File: config.mk
export PLATFORM = ihp-sg13g2
export DESIGN_NAME = hamming_serial_rx
export DESIGN_NICKNAME = d
export VERILOG_FILES = /design/src/rtl/hamming_pkg.sv /design/src/rtl/secded_decode.sv /design/src/rtl/hamming_serial_rx.sv
export SDC_FILE = /design/constraint.sdc
export NUM_CORES = 1
export LEC_CHECK = 0
export BUFFER_PORTS_ARGS = -buffer_cell sg13g2_buf_1
export CAP_MARGIN = 15
export CORE_ASPECT_RATIO = 0.5
export CORE_MARGIN = 25
export CORE_UTILIZATION = 30
export CTS_CLUSTER_SIZE = 4
export DETAILED_ROUTE_END_ITERATION = 12
export HOLD_SLACK_MARGIN = 0.08
export PLACE_DENSITY = 0.53
export SETUP_SLACK_MARGIN = 0.15
export SKIP_LAST_GASP = 1
export SLEW_MARGIN = 40
export SYNTH_ARGS = -nofsm -noshare
export SYNTH_HDL_FRONTEND = slang
export SYNTH_SLANG_ARGS = --single-unit
export TNS_END_PERCENT = 50
File: constraint.sdc
create_clock -name clk -period 2.3 [get_ports clk]
set_clock_uncertainty 0.2 [all_clocks]
set_input_delay 0.575 -clock clk [delete_from_list [all_inputs] [get_ports clk]]
set_output_delay 0.575 -clock clk [all_outputs]
set_load 0.05 [all_outputs]
File: src/rtl/hamming_pkg.sv
// Shared types and geometry helpers for the SECDED Hamming receive path.
package hamming_pkg;

  typedef enum logic [2:0] {
    IDLE,
    START,
    DATA,
    STOP,
    DECODE
  } rx_state_t;

  typedef enum logic [1:0] {
    CLEAN,
    CORR,
    DUAL
  } dec_result_t;

  // Smallest P with 2^P >= data_w + P + 1.
  function automatic int hamming_par_bits(input int data_w);
    int p;
    p = 1;
    while ((1 << p) < data_w + p + 1) p++;
    return p;
  endfunction

  // Codeword width including the overall parity bit at position 0.
  function automatic int hamming_cw_w(input int data_w);
    return data_w + hamming_par_bits(data_w) + 1;
  endfunction

endpackage

File: src/rtl/secded_decode.sv
// Combinational SECDED decoder: syndrome, overall parity, single-bit
// correction and data extraction from the non-power-of-two positions.
module secded_decode
  import hamming_pkg::*;
#(
  parameter int DATA_W = 4,
  parameter int CW_W   = hamming_cw_w(DATA_W)
) (
  input  logic [CW_W-1:0]   cw,
  output logic [DATA_W-1:0] data,
  output dec_result_t       res
);

  localparam int P = hamming_par_bits(DATA_W);

  logic [P-1:0]    syn;
  logic            par;
  logic [CW_W-1:0] corr;
  int              k;

  // Classify the codeword, flip the indicated bit, then gather data bits.
  always_comb begin
    syn  = '0;
    par  = ^cw;
    corr = cw;
    data = '0;
    res  = CLEAN;
    k    = 0;
    for (int i = 1; i < CW_W; i++) begin
      if (cw[i]) syn = syn ^ P'(i);
    end
    if (syn == '0 && !par) begin
      res = CLEAN;
    end else if (par && int'(syn) <= CW_W - 1) begin
      // syn == 0 here means only the overall parity bit was hit
      res = CORR;
    end else begin
      res = DUAL;
    end
    if (res == CORR) begin
      for (int i = 1; i < CW_W; i++) begin
        if (P'(i) == syn) corr[i] = ~corr[i];
      end
    end
    for (int i = 1; i < CW_W; i++) begin
      if ((i & (i - 1)) != 0) begin
        data[k] = corr[i];
        k = k + 1;
      end
    end
  end

endmodule

File: src/rtl/hamming_serial_rx.sv
// Serial SECDED receiver: synchroniser, mid-bit sampling FSM, decode and
// saturating error statistics.
//
// state  | meaning
// IDLE   | line idle, waiting for a falling edge
// START  | timing to mid start bit, rejects glitches
// DATA   | sampling CW_W codeword bits, LSB first
// STOP   | sampling stop bit, flags framing errors
// DECODE | one cycle, decoded result registered to outputs
module hamming_serial_rx
  import hamming_pkg::*;
#(
  parameter int DATA_W       = 4,
  parameter int CLKS_PER_BIT = 27,
  parameter int CNT_W        = 8
) (
  input  logic              clk,
  input  logic              rst_n,
  input  logic              rx_i,
  input  logic              clr_cnt_i,
  output logic [DATA_W-1:0] data_o,
  output logic              valid_o,
  output logic              err_corr_o,
  output logic              err_dual_o,
  output logic              frame_err_o,
  output logic [CNT_W-1:0]  corr_cnt_o,
  output logic [CNT_W-1:0]  dual_cnt_o
);

  localparam int CW_W = hamming_cw_w(DATA_W);
  localparam int TW   = $clog2(CLKS_PER_BIT);
  localparam int IW   = $clog2(CW_W);

  rx_state_t       state_q, state_d;
  logic [TW-1:0]   timer_q, timer_d;
  logic [IW-1:0]   idx_q, idx_d;
  logic [CW_W-1:0] shreg_q, shreg_d;
  logic            sync1_q, rx_s, rx_prev_q;
  logic            tick, frame_err_d, do_decode;
  logic [DATA_W-1:0] dec_data;
  dec_result_t     dec_res;

  secded_decode #(.DATA_W(DATA_W)) u_dec (
    .cw   (shreg_q),
    .data (dec_data),
    .res  (dec_res)
  );

  // Two-flop synchroniser plus previous-value flop for edge detection.
  always_ff @(posedge clk or negedge rst_n) begin
    if (!rst_n) begin
      sync1_q   <= 1'b1;
      rx_s      <= 1'b1;
      rx_prev_q <= 1'b1;
    end else begin
      sync1_q   <= rx_i;
      rx_s      <= sync1_q;
      rx_prev_q <= rx_s;
    end
  end

  // State, bit timer, bit index and shift register.
  always_ff @(posedge clk or negedge rst_n) begin
    if (!rst_n) begin
      state_q <= IDLE;
      timer_q <= '0;
      idx_q   <= '0;
      shreg_q <= '0;
    end else begin
      state_q <= state_d;
      timer_q <= timer_d;
      idx_q   <= idx_d;
      shreg_q <= shreg_d;
    end
  end

  assign tick = (timer_q == '0);

  // Next-state logic; the timer is a down-counter reloaded at each sample.
  always_comb begin
    state_d     = state_q;
    timer_d     = tick ? timer_q : timer_q - 1'b1;
    idx_d       = idx_q;
    shreg_d     = shreg_q;
    frame_err_d = 1'b0;
    do_decode   = 1'b0;
    case (state_q)
      IDLE: begin
        if (rx_prev_q && !rx_s) begin
          state_d = START;
          timer_d = TW'(CLKS_PER_BIT / 2 - 1);
        end
      end
      START: begin
        if (tick) begin
          if (rx_s) begin
            state_d = IDLE;
          end else begin
            state_d = DATA;
            idx_d   = '0;
            timer_d = TW'(CLKS_PER_BIT - 1);
          end
        end
      end
      DATA: begin
        if (tick) begin
          shreg_d[idx_q] = rx_s;
          timer_d        = TW'(CLKS_PER_BIT - 1);
          if (idx_q == IW'(CW_W - 1)) state_d = STOP;
          else idx_d = idx_q + 1'b1;
        end
      end
      STOP: begin
        if (tick) begin
          if (rx_s) begin
            state_d = DECODE;
          end else begin
            frame_err_d = 1'b1;
            state_d     = IDLE;
          end
        end
      end
      DECODE: begin
        do_decode = 1'b1;
        state_d   = IDLE;
      end
      default: state_d = IDLE;
    endcase
  end

  // Registered outputs and saturating counters; clear beats increment.
  always_ff @(posedge clk or negedge rst_n) begin
    if (!rst_n) begin
      data_o      <= '0;
      valid_o     <= 1'b0;
      err_corr_o  <= 1'b0;
      err_dual_o  <= 1'b0;
      frame_err_o <= 1'b0;
      corr_cnt_o  <= '0;
      dual_cnt_o  <= '0;
    end else begin
      valid_o     <= 1'b0;
      err_corr_o  <= 1'b0;
      err_dual_o  <= 1'b0;
      frame_err_o <= frame_err_d;
      if (do_decode && dec_res != DUAL) begin
        data_o     <= dec_data;
        valid_o    <= 1'b1;
        err_corr_o <= (dec_res == CORR);
      end
      if (do_decode && dec_res == DUAL) err_dual_o <= 1'b1;
      if (clr_cnt_i) corr_cnt_o <= '0;
      else if (do_decode && dec_res == CORR && corr_cnt_o != '1)
        corr_cnt_o <= corr_cnt_o + 1'b1;
      if (clr_cnt_i) dual_cnt_o <= '0;
      else if (do_decode && dec_res == DUAL && dual_cnt_o != '1)
        dual_cnt_o <= dual_cnt_o + 1'b1;
    end
  end

endmodule

# Yosys cells after proc, flatten, opt, wreduce, memory -nomap -nowiden
# Index checks and enable logic that the tools add are counted.
[op_classes]
n_addsub = 4
order_cmp = 2
n_eq_ne = 24
mux = 50
bitwise_logic = 13
reduce_logical = 20
[ops]
columns = ["cell", "n"]
rows = [
  ["$mux W3", 14],
  ["$mux W8", 4],
  ["$mux W5", 5],
  ["$add A8 B1 Y8 const B", 2],
  ["$mux W1", 16],
  ["$ne A2 B2 Y1 const B", 8],
  ["$ne A8 B8 Y1 const B", 2],
  ["$pmux W5 S3", 1],
  ["$eq A3 B3 Y1 const A", 4],
  ["$pmux W3 S4", 1],
  ["$mux W2", 5],
  ["$reduce_and A5 Y1", 2],
  ["$bwmux W8", 1],
  ["$logic_and A1 B1 Y1", 8],
  ["$reduce_xor A8 Y1", 1],
  ["$mux W7", 1],
  ["$not A1 Y1", 7],
  ["$eq A2 B3 Y1 const A", 2],
  ["$eq A3 B2 Y1 const B", 2],
  ["$eq A3 B3 Y1 const B", 2],
  ["$logic_not A3 Y1", 2],
  ["$not A2 Y2", 3],
  ["$pmux W3 S2", 1],
  ["$reduce_bool A2 Y1", 3],
  ["other kinds (14)", 16],
]
[word_totals]
regBits = 46
input_bits = 4
output_inout_bits = 24
word_cells = 127

# Logic depth before layout (Yosys ltp)
[depth]
depth_word = 19
ltp_mapped = 8
depth_no_buf = 6

# By module
# Synthesis repeated with hierarchy kept, for this count alone.
[hier_totals]
hier_cells = 267
area_unflattened_um2 = 4615.8
[by_module_without_submodules]
columns = ["mod", "instances", "cells_each", "area_each_um2", "seq_area_each_um2"]
rows = [
  ["hamming_serial_rx", 1, 209, 3937.2, 2253.5],
  ["secded_decode", 1, 58, 678.6, 0.0],
]

# Worst setup path before layout
# No wires, ideal clock.
[synth_timing]
path_type = "register -> register"
from = "register shreg_q[6]"
to = "register corr_cnt_o[5]"
setup_time_ns = 0.122
arrival_ns = 1.185
required_ns = 1.978
slack_ns = 0.793
path_stages_with_launch = 6
n_path_buf = 0
period_less_slack_ns = 1.507
cell_sequence = "dfrbpq_1 xnor2_1 xor2_1 or4_2 a21oi_1 mux2_1"
[synth_between]
elab_chain_len = 10
elab_cells_between_ends = 13
classes_between = "1 x eq/ne; 4 x mux; 1 x bitwise; 7 x reduce/logical"
[synth_lines]
columns = ["item", "line_no", "text"]
rows = [
  ["start: declaration", "hamming_serial_rx.sv:37", "logic [CW_W-1:0] shreg_q, shreg_d;"],
  ["start signal: assignment", "hamming_serial_rx.sv:73", "shreg_q <= shreg_d;"],
  ["$mux W3", "secded_decode.sv:30", "if (cw[i]) syn = syn ^ P'(i);"],
  ["$not A3 Y3 (no line)", "--", ""],
  ["$mux W3", "secded_decode.sv:30", ""],
  ["$logic_not A3 Y1", "secded_decode.sv:32", "if (syn == '0 && !par) begin"],
  ["$logic_and A1 B1 Y1", "secded_decode.sv:32", ""],
  ["$mux W2 *", "secded_decode.sv:32", ""],
  ["$eq A2 B1 Y1 *", "hamming_serial_rx.sv:153", "else if (do_decode && dec_res == CORR && corr_cnt_o != '1)"],
  ["$logic_and A1 B1 Y1 * (2 in series)", "hamming_serial_rx.sv:153", ""],
  ["$reduce_bool A2 Y1 (no line) *", "--", ""],
  ["end signal: assignment", "hamming_serial_rx.sv:154", "corr_cnt_o <= corr_cnt_o + 1'b1;"],
  ["end: declaration", "hamming_serial_rx.sv:26", "output logic [CNT_W-1:0] corr_cnt_o,"],
]
# Mark *: on every way between the ends. The rest lies on a longest branch, timed or not.
# A chain may end at the register's enable or synchronous reset.

# Worst setup path in the final report
[layout_timing]
from = "register shreg_q[6]"
to = "register dual_cnt_o[6]"
[layout_between]
elab_chain_len = 10
elab_cells_between_ends = 13
classes_between = "1 x eq/ne; 4 x mux; 1 x bitwise; 7 x reduce/logical"
[layout_lines]
columns = ["item", "line_no", "text"]
rows = [
  ["$mux W3", "secded_decode.sv:30", ""],
  ["$not A3 Y3 (no line)", "--", ""],
  ["$mux W3", "secded_decode.sv:30", ""],
  ["$logic_not A3 Y1", "secded_decode.sv:32", ""],
  ["$logic_and A1 B1 Y1", "secded_decode.sv:32", ""],
  ["$mux W2 *", "secded_decode.sv:32", ""],
  ["$eq A2 B2 Y1 *", "hamming_serial_rx.sv:156", "else if (do_decode && dec_res == DUAL && dual_cnt_o != '1)"],
  ["$logic_and A1 B1 Y1 * (2 in series)", "hamming_serial_rx.sv:156", ""],
  ["$reduce_bool A2 Y1 (no line) *", "--", ""],
  ["end signal: assignment", "hamming_serial_rx.sv:157", "dual_cnt_o <= dual_cnt_o + 1'b1;"],
  ["end: declaration", "hamming_serial_rx.sv:27", "output logic [CNT_W-1:0] dual_cnt_o"],
]
# Marked as above.

==> summary.md <==
| Metric | Value |
|---|---|
| Multiplexer share of the synthesized area | 8.45% |
| Post-Layout Cell Count | 336 |
| Initial antenna violation count | 0 |
| Hold Crit Class | reg -> reg |
| Pwr per Cell Area | 407 nW/um^2 |
| Vias in the first global route | 2173 |
| Metal4 WL | 133 um |
| Hold Worst Slack | 0.106 ns |
| Mapped Area | 4740 um^2 |
| Worst setup SP type | flip-flop |
| XOR/XNOR share of the synthesized area | 4.90% |
| CTS H-tree lvls | 3 |
| Ratio of cells with drive above 1 in the final layout | 4.46% |
| Max-cap violations | 0 |
| Peak Freq | 0.539 GHz |
| Worst VDD drop | 7160 uV |
| Num rows | 23 |
| Final Slew Violations | 0 |
| Buffer depth of the longest clock path | 2 |
| Setup Fix Bufs, Post-CTS | 0 |
| Synth top area share | 47.5% |
| Largest net degree at the start of global routing | 9 |
| Die H | 139 um |
| Max FO, Critical Path | 8 |
| Syn Area/Cell | 16.5 um^2 |
| Top FF cell, synth | dfrbpq_1 |
| Area Growth Syn to Fin | 10.6% |
| CTS tree | built |
| Area leader, netlist | dfrbpq_1 |
| Final setup vio count | 0 |
| Layout Nets | 340 |
| Lkg Pwr | 0.657 uW |
| Design area | 5250 um^2 |
| Vias/cell | 6.41 |
| Worst skew pair latency | 0.18 ns |
| Yosys warning count | 1 |
| Well Taps | 0 |
| Syn Nets | 291 |
| Final ANT Viol Nets | 0 |
| Setup TNS | 0 ns |
| HPWL Detailed | 6490 um |
| Synth top area cells | dfrbpq_1 (48%), mux2_1 (8.0%), nor2_1 (4.1%) |
| Worst endpoint required time | 2.14 ns |
| Routability cong. | 0.495 |
| Wire length on Metal2 | 4630 um |
| Global-route wire length before repair | 13700 um |
| # IOs | 28 |
| Crit end category | flip-flop |
| Largest family of logic cells by synthesized area | simple AND/OR/NAND/NOR gates |
| Input/output buffers | 27 |
| Drt wl/cell | 25.1 um |
| Sequential element share of the synthesized area | 47.5% |
| Die W | 228 um |
| Dpl cells | 323 |
| Overall routed net length | 8430 um |
| GRT Total Usage | 3.67% |
| Core Area | 15400 um^2 |
| Post-synthesis simple-gate area fraction | 26.1% |
| Pre-antenna DRT Iters | 4 |
| Synthesized instance count | 287 |
| Sink Count | 46 |
| Ant. Diodes | 0 |
| Placed cell area | 4990 um^2 |
| Outcome | finished, final reports clean |
| Period Utilization, post-route | 80.6% |
| Clock root buffer master | buf_8 |
| Register bit total from synthesis | 46 |
| WL Metal3 | 3670 um |
| Total number of vias | 2155 |
| Final Hold Vio Count | 0 |
| Final critical-path required period | 1.85 ns |
| DRC | 0 |
| Max-fanout violation count | 0 |
| GRT overflow | 0 |
| Reg clk slew, reported paths | 0.03 ns |
| Post-layout util | 34.1% |
| RSZ-0062 raised after global routing | false |
| Initial Util | 30.8% |
| Relative slew margins | 87.2% |
| 1st-iter DRT viols | 144 |
| Arrival time worst endpoint | 1.69 ns |
| Netlist cell types | 32 |
| DIE AREA | 31600 um^2 |
| Complex-gate fraction of the synthesized area | 9.37% |
| Setup CP Type | reg -> reg |
| Worst Tran Pin Value | 0.321 ns |
| PostCTS Resize Cnt | 0 |
| Num CTS Buffers | 9 |
| Most frequent cells in the layout | dfrbpq_1 (46), buf_1 (46), nor2_1 (27) |
-- cell usage after synthesis (4+ instances only) --
cell type and number:
o21ai_1 18, nor4_1 4, nor3_1 18, nor2_1 27, and3_1 4, mux2_1 21, nand3_1 12, dfrbpq_1 46
or3_1 4, buf_1 9, nand2_1 20, nand2b_1 5, inv_1 13, nand4_1 11, a221oi_1 4, xnor2_1 13
a21oi_1 18, nor2b_1 13
-- flip-flops by register name, indices dropped and copies added (netlist names), 3 cells and up --
register / flops
dual_cnt_o: 8
corr_cnt_o: 8
state_q: 3
data_o: 4
idx_q: 3
timer_q: 5
shreg_q: 8
-- layer usage --
metal	track usage [%]	vias up	part of all wire, %
Metal5	0	-	0
Metal4	0	0	1.6
Metal3	5.73	28	44
Metal2	9.32	974	55
Metal1	-	1153	-
-- per-stage QoR --
step / setup slack (ns) / power, uW
global route: 0.289 / 2240
detailed placement: 0.459 / 1650
floorplan: 0.793 / 1560
CTS: 0.473 / 2150
global placement: 0.567 / 1640
finish: 0.446 / 2140
-- final timing paths --
| check | startpoint | to | slack [ns] | cells past startpoint |
|---|---|---|---|---|
| setup / recovery | shreg_q[6] | dual_cnt_o[6] | 0.45 | 6 |
| hold / removal | data_o[0] | data_o[0] | 0.11 | 2 |
| setup reg to reg | shreg_q[6] | dual_cnt_o[6] | 0.45 | 6 |
| hold reg to reg | data_o[0] | data_o[0] | 0.11 | 2 |
| max in group asynchronous | rst_n | state_q[1] | 0.94 | 3 |
| min in group asynchronous | rst_n | dual_cnt_o[4] | 0.53 | 1 |
-- power by group --
part,internal (uW),switching (uW)
Sequential,1220,60.2
Clock,290,206
Combinational,135,224
Total,1650,490
-- final cells by class --
cell class | count | area, um^2
clock buffers | 9 | 212
clock inverters | 2 | 10.9
fillers | 991 | 10200
inverters | 14 | 78.0
multi-input cells | 216 | 2320
flip-flops and latches | 46 | 2250
repair buffers | 49 | 376
-- logic make-up (layout without fill, tap and decap cells) --
kind of cell / Yosys count / after routing
AND/OR/NAND/NOR: 133 / 133
flip-flops: 46 / 46
AO/OA/AOI/OAI: 45 / 45
buffers and inverters: 25 / 74
multiplexers: 22 / 22
XOR/XNOR: 16 / 16
-- critical path, cell delays in order, from the launching register on --
cell and delay [ns]:
dfrbpq_1 0.24, xnor2_1 0.21, xnor2_1 0.32, nand4_1 0.27, buf_1 0.20, a21o_1 0.15, a221oi_1 0.14
-- repair_timing --
action / in CTS / in global routing
hold buffers: 2 / 0
endpoints found under the setup margin: 0 / 0
hold endpoints to repair: 2 / 0
Note: power is estimated with default switching activity, not from simulation.
